===== src/rtl/jtag_dbg_sched_if.sv =====
// UART-TX stream and byte-wide debug bus driven by the JTAG command scheduler.
interface jtag_dbg_sched_if;
  logic [7:0]  tx_data;
  logic        tx_valid;
  logic        tx_ready;
  logic        bus_req;
  logic        bus_we;
  logic [31:0] bus_adr;
  logic [7:0]  bus_dat_o;
  logic [7:0]  bus_dat_i;
  logic        bus_ack;

  modport master (
    output tx_data, tx_valid, bus_req, bus_we, bus_adr, bus_dat_o,
    input  tx_ready, bus_dat_i, bus_ack
  );

  modport slave (
    input  tx_data, tx_valid, bus_req, bus_we, bus_adr, bus_dat_o,
    output tx_ready, bus_dat_i, bus_ack
  );
endinterface


===== src/rtl/jtag_dbg_sched.sv =====
// Synchronises JTAG DR updates into clk and sequences each decoded command to
// the UART-TX stream or the debug bus; status/read data go back to the DR capture.
module jtag_dbg_sched #(
  parameter int unsigned TIMEOUT      = 255,
  parameter bit          ADDR_AUTOINC = 1'b1
) (
  input  logic       clk,
  input  logic       reset,
  input  logic       jtag_update,
  input  logic [7:0] jtag_q,
  input  logic [2:0] jtag_addr_q,
  output logic [7:0] jtag_d,
  output logic [2:0] jtag_addr_d,
  jtag_dbg_sched_if.master dbg
);

  typedef enum logic [1:0] {IDLE, DECODE, TXW, BUS} state_e;
  typedef enum logic [2:0] {
    OP_TX  = 3'd0,
    OP_ADR = 3'd1,
    OP_WR  = 3'd2,
    OP_RD  = 3'd3,
    OP_CLR = 3'd4
  } op_e;

  localparam logic [15:0] TMO = 16'(TIMEOUT);

  state_e      state_q, state_d;
  op_e         cmd_op;
  logic [7:0]  cmd_dat;
  logic [2:0]  sync_q;
  logic        sync_prev;
  logic        cmd_stb;
  logic [15:0] cnt;
  logic [31:0] adr_q;
  logic [7:0]  rd_q;
  logic        err_q;
  logic        ovr_q;
  logic        busy;
  logic        tmo_hit;

  assign busy        = (state_q != IDLE);
  assign tmo_hit     = (cnt == TMO);
  assign jtag_d      = rd_q;
  assign jtag_addr_d = {busy, err_q, ovr_q};
  assign dbg.bus_adr = adr_q;

  always_ff @(posedge clk) begin
    if (reset) state_q <= IDLE;
    else       state_q <= state_d;
  end

  always_comb begin
    state_d       = state_q;
    dbg.tx_valid  = 1'b0;
    dbg.tx_data   = '0;
    dbg.bus_req   = 1'b0;
    dbg.bus_we    = 1'b0;
    dbg.bus_dat_o = '0;
    case (state_q)
      IDLE: if (cmd_stb) state_d = DECODE;
      DECODE: begin
        case (cmd_op)
          OP_TX:        state_d = TXW;
          OP_WR, OP_RD: state_d = BUS;
          default:      state_d = IDLE;
        endcase
      end
      TXW: begin
        dbg.tx_valid = 1'b1;
        dbg.tx_data  = cmd_dat;
        if (dbg.tx_ready) state_d = IDLE;
      end
      BUS: begin
        dbg.bus_req   = 1'b1;
        dbg.bus_we    = (cmd_op == OP_WR);
        dbg.bus_dat_o = (cmd_op == OP_WR) ? cmd_dat : '0;
        if (dbg.bus_ack || tmo_hit) state_d = IDLE;
      end
      default: state_d = IDLE;
    endcase
  end

  always_ff @(posedge clk) begin
    if (reset) begin
      sync_q    <= '0;
      sync_prev <= 1'b0;
      cmd_stb   <= 1'b0;
      cmd_op    <= OP_TX;
      cmd_dat   <= '0;
      cnt       <= '0;
      adr_q     <= '0;
      rd_q      <= '0;
      err_q     <= 1'b0;
      ovr_q     <= 1'b0;
    end else begin
      sync_q    <= {sync_q[1:0], jtag_update};
      sync_prev <= sync_q[2];
      cmd_stb   <= sync_q[2] & ~sync_prev;

      if (state_q == DECODE)   cnt <= '0;
      else if (state_q == BUS) cnt <= cnt + 16'd1;

      if (state_q == IDLE && cmd_stb) begin
        cmd_dat <= jtag_q;
        cmd_op  <= op_e'(jtag_addr_q);
      end

      if (state_q == DECODE) begin
        if (cmd_op == OP_ADR) adr_q <= {adr_q[23:0], cmd_dat};
        if (cmd_op == OP_CLR) begin
          err_q <= 1'b0;
          ovr_q <= 1'b0;
        end
      end

      // An ack coinciding with the timeout count still wins.
      if (state_q == BUS) begin
        if (dbg.bus_ack) begin
          if (cmd_op == OP_RD) rd_q <= dbg.bus_dat_i;
          if (ADDR_AUTOINC)    adr_q <= adr_q + 32'd1;
        end else if (tmo_hit) begin
          err_q <= 1'b1;
        end
      end

      // Placed after CLR so a command dropped in the CLR decode cycle still flags.
      if (cmd_stb && state_q != IDLE) ovr_q <= 1'b1;
    end
  end

endmodule


===== src/flat_wrapper.sv =====
// flat-port wrapper written by rule: the top's interface ports become plain ports
module jtag_dbg_sched_flat 
#(
  parameter int unsigned TIMEOUT      = 255,
  parameter bit          ADDR_AUTOINC = 1'b1
)
  (clk, reset, jtag_update, jtag_q, jtag_addr_q, jtag_d, jtag_addr_d, dbg_tx_data, dbg_tx_valid, dbg_bus_req, dbg_bus_we, dbg_bus_adr, dbg_bus_dat_o, dbg_tx_ready, dbg_bus_dat_i, dbg_bus_ack);
  jtag_dbg_sched_if dbg_i ();
  input  logic clk;
  input  logic reset;
  input  logic jtag_update;
  input  logic [7:0] jtag_q;
  input  logic [2:0] jtag_addr_q;
  output logic [7:0] jtag_d;
  output logic [2:0] jtag_addr_d;
  output wire logic [$bits(dbg_i.tx_data)-1:0] dbg_tx_data;
  output wire logic [$bits(dbg_i.tx_valid)-1:0] dbg_tx_valid;
  output wire logic [$bits(dbg_i.bus_req)-1:0] dbg_bus_req;
  output wire logic [$bits(dbg_i.bus_we)-1:0] dbg_bus_we;
  output wire logic [$bits(dbg_i.bus_adr)-1:0] dbg_bus_adr;
  output wire logic [$bits(dbg_i.bus_dat_o)-1:0] dbg_bus_dat_o;
  input wire logic [$bits(dbg_i.tx_ready)-1:0] dbg_tx_ready;
  input wire logic [$bits(dbg_i.bus_dat_i)-1:0] dbg_bus_dat_i;
  input wire logic [$bits(dbg_i.bus_ack)-1:0] dbg_bus_ack;
  assign dbg_tx_data = dbg_i.tx_data;
  assign dbg_tx_valid = dbg_i.tx_valid;
  assign dbg_bus_req = dbg_i.bus_req;
  assign dbg_bus_we = dbg_i.bus_we;
  assign dbg_bus_adr = dbg_i.bus_adr;
  assign dbg_bus_dat_o = dbg_i.bus_dat_o;
  assign dbg_i.tx_ready = dbg_tx_ready;
  assign dbg_i.bus_dat_i = dbg_bus_dat_i;
  assign dbg_i.bus_ack = dbg_bus_ack;
  jtag_dbg_sched #(.TIMEOUT(TIMEOUT), .ADDR_AUTOINC(ADDR_AUTOINC)) u_core (.clk(clk), .reset(reset), .jtag_update(jtag_update), .jtag_q(jtag_q), .jtag_addr_q(jtag_addr_q), .jtag_d(jtag_d), .jtag_addr_d(jtag_addr_d), .dbg(dbg_i));
endmodule

===== config.mk =====
export PLATFORM = ihp-sg13g2
export DESIGN_NAME = jtag_dbg_sched_flat
export DESIGN_NICKNAME = d
export VERILOG_FILES = /design/src/rtl/jtag_dbg_sched_if.sv /design/src/rtl/jtag_dbg_sched.sv /design/src/flat_wrapper.sv
export SDC_FILE = /design/constraint.sdc
export NUM_CORES = 1
export LEC_CHECK = 0
export ABC_AREA = 0
export BUFFER_PORTS_ARGS = -buffer_cell sg13g2_buf_2
export CAP_MARGIN = 10
export CORE_MARGIN = 24
export CORE_UTILIZATION = 51
export DETAILED_ROUTE_END_ITERATION = 8
export HOLD_SLACK_MARGIN = 0.03
export PLACE_DENSITY_LB_ADDON = 0.2
export SLEW_MARGIN = 20
export SYNTH_ARGS = -nofsm -noshare
export SYNTH_HDL_FRONTEND = slang
export SYNTH_SLANG_ARGS = --single-unit

===== constraint.sdc =====
create_clock -name clk -period 1.3 [get_ports clk]
set_clock_uncertainty 0.15 [all_clocks]
set_input_delay 0.26 -clock clk [delete_from_list [all_inputs] [get_ports clk]]
set_output_delay 0.26 -clock clk [all_outputs]
set_load 0.01 [all_outputs]

# ---- After elaboration in Yosys (flattened, before gate mapping)
# Index checks and enable logic that the tools add are counted.
dict set report word_totals {
  regBits 76
  latchBits 0
  mem_bits_rw 0
  romBits 0
  word_cells 62
  mem_count 0
}
dict set report op_classes {
  add_sub_neg 2
  multipliers 0
  div 0
  order_cmp 0
  eq_ne 11
  n_shift 0
  n_mux 23
  bitwise 2
  reduce_logical 13
}
# op n
set ops {}
lappend ops {{two-way mux 32 bit} 4}
lappend ops {{adder 32 x 1 -> 32 bit, second input constant} 1}
lappend ops {{two-way mux 8 bit} 3}
lappend ops {{adder 16 x 1 -> 16 bit, second input constant} 1}
lappend ops {{== test 16 x 8 -> 1 bit, second input constant} 1}
lappend ops {{two-way mux 1 bit} 11}
lappend ops {{one-hot mux 2 bit (4 select lines)} 1}
lappend ops {{== test 3 x 2 -> 1 bit, second input constant} 2}
lappend ops {{two-way mux 2 bit} 3}
lappend ops {{AND reduction 3 bit} 2}
lappend ops {{nonzero test 2 bit} 3}
lappend ops {{== test 2 bit, second input constant} 2}
lappend ops {{!= test 2 x 1 -> 1 bit, second input constant} 2}
lappend ops {{one-hot mux 2 bit (2 select lines)} 1}
lappend ops {{OR reduction 2 bit} 2}
lappend ops {{== test 3 x 1 -> 1 bit, second input constant} 1}
lappend ops {{== test 3 bit, second input constant} 1}
lappend ops {{logical NOT 3 bit} 1}
lappend ops {{== test 2 x 1 -> 1 bit, second input constant} 1}
lappend ops {{logical AND 1 bit} 2}
lappend ops {{logical NOT 2 bit} 1}
lappend ops {{!= test 2 bit, second input constant} 1}
lappend ops {{AND reduction 2 bit} 1}
lappend ops {{AND 1 bit} 1}
lappend ops {{other kinds (2)} 2}

# ---- Depth between registers and ports, before layout
# Gate-level depths: netlist of the first run.
dict set report logic_depth {
  ltp_word 6
  mapped_depth 8
  mapped_depth_nobuf 5
}

# ---- Least setup slack after synthesis of the first run
# Ideal clock, no wire load.
dict set report synth_path {
  kind {register to register}
  startpoint {reg u_core.adr_q[0], in the netlist u_core.dbg.bus_adr[0]}
  endpoint {reg u_core.adr_q[27], in the netlist u_core.dbg.bus_adr[27]}
  arrival_time_ps 1179
  path_slack_ps -148
  stages_incl_launch_ff 9
  synth_period_minus_slack_ps 1448
  path_cell_list {dfrbpq_1 -> buf_8 -> nand3_1 -> buf_4 -> nor4_2 -> buf_8 -> nand3_1 -> xnor2_1 -> a21o_1}
}
dict set report synth_between {
  elab_chain_len 3
}
# item line_no
set synth_rtl {}
lappend synth_rtl {{start: declaration} jtag_dbg_sched.sv:35} ;# logic [31:0] adr_q;
lappend synth_rtl {{start signal: assignment} jtag_dbg_sched.sv:110} ;# if (cmd_op == OP_ADR) adr_q <= {adr_q[23:0], cmd_dat};
lappend synth_rtl {{start signal: assignment} jtag_dbg_sched.sv:121} ;# if (ADDR_AUTOINC) adr_q <= adr_q + 32'd1;
lappend synth_rtl {{adder 32 x 1 -> 32 bit} jtag_dbg_sched.sv:121}
lappend synth_rtl {{two-way mux 32 bit} jtag_dbg_sched.sv:119} ;# if (dbg.bus_ack) begin
lappend synth_rtl {{two-way mux 32 bit} jtag_dbg_sched.sv:118} ;# if (state_q == BUS) begin
# Every way passes these cells.
# A chain may end at the register's enable or synchronous reset.

# ---- Worst setup path in the final report of the first run
dict set report layout_path {
  startpoint {reg u_core.state_q[0]}
  endpoint {out dbg_tx_data[5]}
}
dict set report layout_between {
  elab_chain_len 2
}
# item line_no
set layout_rtl {}
lappend layout_rtl {{start: declaration} jtag_dbg_sched.sv:28} ;# state_e state_q, state_d;
lappend layout_rtl {{start signal: assignment} jtag_dbg_sched.sv:50} ;# else state_q <= state_d;
lappend layout_rtl {{== test 2 bit} jtag_dbg_sched.sv:60} ;# case (state_q)
lappend layout_rtl {{two-way mux 8 bit} jtag_dbg_sched.sv:60}
lappend layout_rtl {{end: declaration} flat_wrapper.sv:16} ;# output wire logic [$bits(dbg_i.tx_data)-1:0] dbg_tx_data;
# Every way passes these cells.

==> results of run 1 <==
cell type report:
| cell class | instances | share of cell area |
|---|---|---|
| clock buffers | 27 | 0.0385 |
| clock inverters | 4 | 0.00181 |
| inverters | 17 | 0.00888 |
| multi-input cells | 384 | 0.328 |
| flip-flops and latches | 76 | 0.312 |
| tie cells | 76 | 0.0458 |
| repair buffers | 295 | 0.264 |
registers in the layout (all words and copies together) (netlist names):
signal              count
u_core.cmd_op           3
u_core.sync_q           3
u_core.cnt             16
u_core.err_q            1
u_core.cmd_stb          1
u_core.cmd_dat          8
u_core.dbg.bus_adr     32
u_core.sync_prev        1
u_core.ovr_q            1
u_core.state_q          2
u_core.jtag_d           8
synthesized netlist by cell type, drive strengths merged:
library cell	instances
xnor2	4
or3	1
a21o	3
nand3	27
nand2b	5
nand4	20
a21oi	57
dfrbpq	76
tiehi	1
and2	24
buf	52
nand2	67
nor2	47
or4	2
or2	2
nand3b	1
o21ai	23
and4	4
and3	12
nor2b	8
mux2	5
a22oi	16
inv	17
a221oi	6
nor4	17
nor3	19
xor2	14
per-layer routing:
layer	track usage	wire length, um	vias to the layer above
Metal5	0	22	-
Metal4	0.00364	1550	7
Metal3	0.132	8870	254
Metal2	0.236	11500	2357
Metal1	-	-	2513
worst max-delay path, cell delays in order (launching register included):
cell      delay (ns)
dfrbpq_2        0.20
buf_1           0.10
buf_2           0.12
nor2b_2         0.09
buf_8           0.10
and2_1          0.11
buf_2           0.10
stage by stage:
stage                     hold slack, ns  utilization  std cells
after CTS                         0.0472        0.747        848
after global placement            0.0691        0.658        767
final                             0.0490        0.799        879
after detailed placement          0.0730        0.658        767
after floorplan                   0.0644            -        605
after global routing              0.0474        0.799        879
kinds of logic (layout without fill, tap and decap cells):
group | after synthesis | after routing | share of synthesized area
and+or+nand+nor | 256 | 256 | 0.291
AOI/OAI and AO/OA | 105 | 105 | 0.129
DFF | 76 | 76 | 0.468
buffers and inverters | 69 | 343 | 0.0673
xor gates and xnor gates | 18 | 18 | 0.0328
muxes | 5 | 5 | 0.0114
other | 1 | 76 | 0.000912
timing repair:
action	4_1_cts	5_1_grt
hold buffers	21	0
gates resized for setup	55	89
hold endpoints to repair	21	0
setup buffers	30	44
pin swaps	26	73
setup endpoints to repair	46	84
path summary, 6_finish.rpt:
check / start / cells past startpoint / end
setup / recovery: u_core.state_q[0] / 6 / dbg_tx_data[5]
hold / removal: reset / 3 / u_core.dbg.bus_adr[6]
setup reg to reg: u_core.state_q[0] / 11 / u_core.cnt[14]
hold reg to reg: u_core.sync_prev / 1 / u_core.cmd_stb
power by group:
part	internal, mW	switching (mW)
Clock	1.02	0.687
Sequential	3.18	0.00466
Combinational	0.0815	0.0850
==> results.json, run 1 <==
{
  "cts_tree": "done",
  "ir_worst_vdd_mv": 9.60,
  "finalHoldViolCount": 0,
  "outcome": "finished, violations left",
  "setup.worst_path.start_class": "flop",
  "path_clk_slew_ns": 0.04,
  "gp_congestion": 0.553,
  "seq_area_sq_um": 3760,
  "port_buffers": 85,
  "syn_to_final_growth_pct": 51.5,
  "grt_max_degree": 17,
  "max_freq_ghz": 0.640,
  "wire_per_inst_um": 24.9,
  "cp.required_ns": 0.89,
  "setup_viol": 48,
  "yosysWarnings": 1,
  "timing.final.ws_setup_ns": -0.263,
  "cts_buffer_depth": 2,
  "die_h_um": 173,
  "nets": 891,
  "synth_top_area_cell": "dfrbpq_1",
  "cp_data_arrival_time_ns": 1.15,
  "routed_wl_um": 21900,
  "pin_count": 86,
  "dpl_cell_area_sq_um": 9940,
  "avgSynthCellArea_sq_um": 15.0,
  "yosysTopAreaCellShare": 0.468,
  "finalCriticalPeriod_ns": 1.56,
  "place_ws_ns": -0.119,
  "rows": 32,
  "synth.cell_area_sq_um": 7960,
  "nFillCells": 586,
  "final_common_cell": "buf_1",
  "drive_gt1_frac": 0.282,
  "netlist_instances": 530,
  "cts-htree-levels": 4,
  "p_per_area_nw_per_um2": 419,
  "antenna_cells": 0,
  "tightest_slew_ns": 0.203,
  "critical_path_class": "reg2out",
  "die_w_um": 173,
  "end_kind": "primary output",
  "power_leakage_nw": 291,
  "power_mw": 5.06,
  "grt_antenna_before_repair": 0,
  "min_path_type": "in2reg",
  "antenna_left": 0,
  "insertion_delay_ns": 0.34,
  "numClockSinks": 76,
  "violations": "max-fanout violations, negative setup slack",
  "initialDrtViolationCount": 436,
  "ys_ff_latch": 76,
  "grt_pass1_vias": 4822,
  "track_usage": 0.0899,
  "fanout_violations": 1,
  "fin_crit_sh": 1.20,
  "grt_pass1_wl_um": 31900,
  "final_cell_mix": "buf_1 (128), buf_2 (113), tiehi (76)",
  "firstDrtPassIters": 4,
  "synth.distinct_cells": 32,
  "cts_root_buf": "buf_4",
  "fin_setup_tns_ns": -6.03,
  "max_slew_margin": 0.919,
  "grt_overflow": 0,
  "slew_violations": 0,
  "post-dp-hpwl_um": 14700,
  "dieArea_sq_um": 29900,
  "nWellTaps": 0,
  "synth_area_leaders": "dfrbpq_1 (47%), a21oi_1 (6.5%), nand2_1 (6.0%)",
  "yosysSeqAreaShare": 0.468,
  "route.detailed.drc": 0,
  "design_area_sq_um": 12100,
  "rsz0062_at_grt": "true",
  "multi_input_area_sq_um": 3960,
  "avgViaCountPerCell": 5.84,
  "initial_utilization": 0.527,
  "max-cap-violations": 0,
  "crit_fanout": 8,
  "coreArea_sq_um": 15100,
  "numCtsBuffers": 17,
  "r2r_slack_ns": -0.19,
  "vias": 5131
}
Power figures use the tool's default switching activity.
==> run 2: changes to the inputs <==
CORE_UTILIZATION = 61   (was 51)
clock period = 1.95 ns   (was 1.3 ns; I/O delays follow)
==> run 2 against run 1 <==
Compared with the run above:
- the flow finishes with violations (max-fanout violations)
- routed wire length down 22%
- worst hold slack better by 0.025 ns
- via count down 17%
- utilization is 3.0 points lower
- sequential share of layout area increased by 7.6 points
- critical path depth down 1
- highest routed layer unchanged
==> results.json, run 2 (synthesis results as in run 1) <==
{
  "outcome": "finished, violations left",
  "violations": "max-fanout violations",
  "top_layer_used": "Metal5",
  "initial_utilization": 0.638,
  "rows": 29,
  "p_int_mw": 2.76,
  "cts_resized": 0,
  "numCtsBuffers": 17,
  "route.detailed.drc": 0,
  "p_sw_mw": 0.467,
  "vias": 4235,
  "antenna_left": 0,
  "firstDrtPassIters": 4,
  "pin_count": 86,
  "grt_max_degree": 17,
  "postCtsHoldBufs": 0,
  "post-dp-hpwl_um": 13400,
  "grt_antenna_before_repair": 0,
  "min_to": "u_core.cmd_dat[5]",
  "worstHoldPathCells": 3,
  "initialDrtViolationCount": 308,
  "design_area_sq_um": 9590,
  "largest_reg_flops": 32,
  "path_clk_slew_ns": 0.04,
  "track_usage": 0.0894,
  "slew_violations": 0,
  "clkPwrFrac": 0.323,
  "avgViaCountPerCell": 6.01,
  "critical_path_class": "reg2out",
  "r2r_slack_ns": 0.26,
  "port_buffers": 85,
  "rsz0062_at_grt": "false",
  "dpl_cell_area_sq_um": 9160,
  "cts_root_buf": "buf_4",
  "post-cts-setup-buffers": 0,
  "die_h_um": 162,
  "finalCriticalPeriod_ns": 1.81,
  "setup.worst_path.start_class": "flop",
  "nWellTaps": 0,
  "final_common_cell": "buf_2",
  "wl_metal4_um": 897,
  "worst_hold_slack_ns": 0.0736,
  "max_slew_margin": 0.846,
  "wl_metal3_um": 7400,
  "nets": 727,
  "fanout_violations": 1,
  "die_w_um": 162,
  "seqPwrFrac": 0.656,
  "crit_fanout": 8,
  "r2r_start": "u_core.dbg.bus_adr[1]",
  "cp_data_arrival_time_ns": 1.27,
  "hp-start": "jtag_q[5]",
  "cts-htree-levels": 4,
  "nFillCells": 586,
  "cts_tree": "done",
  "final_cell_mix": "buf_2 (86), dfrbpq_1 (76), tiehi (76)",
  "wire_per_inst_um": 24.2,
  "tightest_slew_ns": 0.385,
  "p_sw_frac": 0.145,
  "finalHoldViolCount": 0,
  "coreArea_sq_um": 12500,
  "routed_wl_um": 17100,
  "min_path_type": "in2reg",
  "p_per_area_nw_per_um2": 337,
  "numClockSinks": 76,
  "fin_crit_sh": 0.928,
  "wl_metal2_um": 8750,
  "cts_buffer_depth": 2,
  "dieArea_sq_um": 26300,
  "grt_pass1_vias": 4075,
  "setup_viol": 0,
  "grt_overflow": 0,
  "max_freq_ghz": 0.553,
  "ir_worst_vdd_mv": 4.38,
  "max-cap-violations": 0,
  "rr_worst_depth": 6,
  "gp_congestion": 0.566,
  "drive_gt1_frac": 0.153,
  "rr_endpoint": "u_core.dbg.bus_adr[31]",
  "combPwrFrac": 0.021,
  "cp.required_ns": 1.41,
  "end_kind": "primary output",
  "syn_to_final_growth_pct": 20.5,
  "insertion_delay_ns": 0.34,
  "grt_pass1_wl_um": 26800,
  "fin_setup_tns_ns": 0,
  "power_leakage_nw": 223,
  "antenna_cells": 0
}
-- run 2: power groups by stage --
| stage | registers, mW | clock network, mW | logic, mW |
|---|---|---|---|
| floorplan | 2.14 | 0 | 0.0381 |
| global placement | 2.14 | 0 | 0.0628 |
| detailed placement | 2.14 | 0 | 0.0639 |
| CTS | 2.12 | 1.06 | 0.0640 |
| global route | 2.12 | 1.13 | 0.0772 |
| finish | 2.12 | 1.04 | 0.0686 |
-- run 2: worst max path at each step --
stage                          start                     end  slack (ns)  cells past startpoint
2_1_floorplan  u_core.dbg.bus_adr[0]  u_core.dbg.bus_adr[27]        0.50                      8
3_3_place_gp             dbg_bus_ack  u_core.dbg.bus_adr[17]        0.38                      6
3_5_place_dp             dbg_bus_ack        u_core.jtag_d[4]        0.32                      6
4_1_cts            u_core.state_q[0]        dbg_bus_dat_o[4]        0.11                      5
5_1_grt            u_core.state_q[0]        dbg_bus_dat_o[4]        0.01                      5
6_report           u_core.state_q[1]          dbg_tx_data[2]        0.14                      5
-- run 2: final cells by class --
class | instances | area [sq um] | area share
clock inverter | 4 | 21.8 | 0.00227
inverter | 17 | 92.5 | 0.00965
multi-input combinational | 384 | 3690 | 0.385
clock buffer | 17 | 392 | 0.0409
tie | 76 | 552 | 0.0575
sequential | 76 | 3720 | 0.388
timing repair buffer | 131 | 1120 | 0.116
-- run 2: through the flow --
step | power, mW | utilization | instances | setup WS (ns)
after floorplan | 2.18 | - | 605 | 0.502
after global placement | 2.20 | 0.734 | 683 | 0.375
after detailed placement | 2.20 | 0.734 | 683 | 0.324
after CTS | 3.24 | 0.767 | 704 | 0.109
after global routing | 3.32 | 0.769 | 705 | 0.0132
final | 3.23 | 0.769 | 705 | 0.141
-- run 2: critical path, cell delays in order (launching register included) --
cell	delay [ns]
dfrbpq_1	0.20
buf_1	0.16
nor2b_1	0.17
buf_1	0.17
and2_1	0.13
buf_2	0.09
-- run 2: metal layers --
layer	vias to the layer above	global-route usage
Metal1	2167	-
Metal3	174	0.133
Metal4	2	0.00310
Metal5	-	0
Metal2	1892	0.234
==> run 3: changes to the inputs <==
GPL_TIMING_DRIVEN = 0   (was not set)
==> run 3 against run 2 <==
Compared with the run above:
- the run still ends with max-fanout violations unresolved
- utilization grew 2.8 points
- register-to-register slack worse by 0.13 ns
- total power about the same
- clock-buffer cell count is the same
- combinational power is 11% higher
- cell count increased by 5.4%
- clock power about the same
- first-iteration DRC count rose by 34%
- critical path depth up 2
- global-route usage grew 1.1 points
- sequential power about the same
- critical path type unchanged
- critical endpoint is now dbg_bus_dat_o[7]
- largest power group unchanged
==> results.json, run 3 (synthesis results as in run 1) <==
{
  "crit_top_cell": "buf_2",
  "track_usage": 0.101,
  "rsz0062_at_grt": "false",
  "antenna_cells": 0,
  "antenna_left": 0,
  "wl_metal4_um": 1810,
  "insertion_delay_ns": 0.34,
  "worstHoldPathCells": 3,
  "avgViaCountPerCell": 6.29,
  "firstDrtPassIters": 5,
  "routed_wl_um": 19200,
  "p_per_area_nw_per_um2": 325,
  "critical_path_class": "reg2out",
  "die_w_um": 162,
  "tightest_slew_ns": 0.341,
  "cts_tree": "done",
  "path_buf_inv": 4,
  "cp_data_arrival_time_ns": 1.28,
  "wl_metal2_um": 8900,
  "grt_max_degree": 17,
  "cts_root_buf": "buf_4",
  "vias": 4674,
  "slew_violations": 0,
  "route.detailed.drc": 0,
  "initialDrtViolationCount": 412,
  "fin_crit_sh": 0.931,
  "numClockSinks": 76,
  "worst_path_dominant_cell_family": "buffers and inverters",
  "rr_worst_depth": 10,
  "cp-startpoint": "u_core.state_q[0]",
  "initial_utilization": 0.638,
  "nets": 765,
  "largest_reg_flops": 32,
  "syn_to_final_growth_pct": 24.9,
  "drive_gt1_frac": 0.175,
  "setup_viol": 0,
  "numCtsBuffers": 17,
  "hp-start": "dbg_bus_dat_i[1]",
  "grt_overflow": 0,
  "grt_pass1_wl_um": 30300,
  "cp.required_ns": 1.41,
  "end_kind": "primary output",
  "power_leakage_nw": 212,
  "r2r_start": "u_core.cmd_op[0]",
  "grt_antenna_before_repair": 0,
  "max_freq_ghz": 0.551,
  "gp_congestion": 0.561,
  "wire_per_inst_um": 25.8,
  "dieArea_sq_um": 26300,
  "finalCriticalPeriod_ns": 1.82,
  "post-dp-hpwl_um": 14900,
  "ir_worst_vdd_mv": 5.84,
  "max-cap-violations": 0,
  "grt_pass1_vias": 4538,
  "fanout_violations": 1,
  "fin_setup_tns_ns": 0,
  "port_buffers": 85,
  "violations": "max-fanout violations",
  "design_area_sq_um": 9940,
  "crit_fanout": 8,
  "cts_buffer_depth": 2,
  "final_cell_mix": "buf_2 (105), dfrbpq_1 (76), tiehi (76)",
  "coreArea_sq_um": 12500,
  "dp.cells": 716,
  "max_slew_margin": 0.864,
  "pin_count": 86,
  "crit_slowest_cell": "dfrbpq_1",
  "path_clk_slew_ns": 0.03,
  "worst_hold_slack_ns": 0.0729,
  "cts-htree-levels": 4,
  "nWellTaps": 0,
  "setup.worst_path.start_class": "flop",
  "cp.depth": 7,
  "post-route-util": 0.797,
  "path_cells": "buf_2 > buf_2 > nand2_2 > nor4_2 > buf_2 > and2_1 > buf_2",
  "finalHoldViolCount": 0,
  "rows": 29,
  "wl_metal3_um": 8320,
  "dpl_cell_area_sq_um": 9460,
  "final_common_cell": "buf_2",
  "max_stage_delay_ns": 0.19,
  "outcome": "finished, violations left",
  "fin_cells": 743,
  "die_h_um": 162,
  "nFillCells": 536,
  "min_path_type": "in2reg"
}
[run 3: final cells by class]
| type | instances | area (sq um) | share of cell area |
|---|---|---|---|
| Buffer | 52 | 443 | 0.0445 |
| Clock buffer | 17 | 392 | 0.0394 |
| Clock inverter | 4 | 21.8 | 0.00219 |
| Inverter | 17 | 92.5 | 0.00931 |
| Multi-Input combinational cell | 384 | 3690 | 0.371 |
| Sequential cell | 76 | 3720 | 0.375 |
| Tie cell | 76 | 552 | 0.0555 |
| Timing Repair Buffer | 117 | 1020 | 0.103 |
[run 3: per-layer routing]
layer	share of wire	up-vias	GRT usage
Metal2	0.46	2036	0.248
Metal5	0.0085	-	0
Metal3	0.43	355	0.156
Metal1	-	2246	-
Metal4	0.094	37	0.0109
[run 3: worst paths after layout]
| check | slack (ns) | endpoint |
|---|---|---|
| worst max-delay path | 0.13 | dbg_bus_dat_o[7] |
| worst min-delay path | 0.07 | u_core.jtag_d[1] |
| worst max register to register | 0.13 | u_core.dbg.bus_adr[28] |
| worst min register to register | 0.08 | u_core.cmd_stb |
[run 3: worst reg2reg max path: cells and delay by family, from the launching register on]
kind | cells | stage delay [ns]
compound gates | 2 | 0.20
simple gates | 3 | 0.30
flops | 1 | 0.16
buf+inv | 5 | 0.87
[run 3: metrics by stage]
step / total power [mW] / worst slack, ns
after CTS: 3.24 / 0.0185
after global routing: 3.31 / 0.0213
final: 3.23 / 0.134
after detailed placement: 2.21 / -0.0226
after floorplan: 2.18 / 0.502
after global placement: 2.20 / 0.268
[run 3: where the power goes]
group	internal [mW]	total, mW	switching (mW)
registers	2.12	2.12	0.00245
logic	0.0247	0.0762	0.0515
clock network	0.624	1.03	0.408
[run 3: repair_timing]
action	CTS	global route
resized for setup	0	5
hold buffers	0	1
setup endpoints to repair	12	30
setup buffers	3	1
hold endpoints to repair	0	1
cloned	0	0
pin swaps	3	2
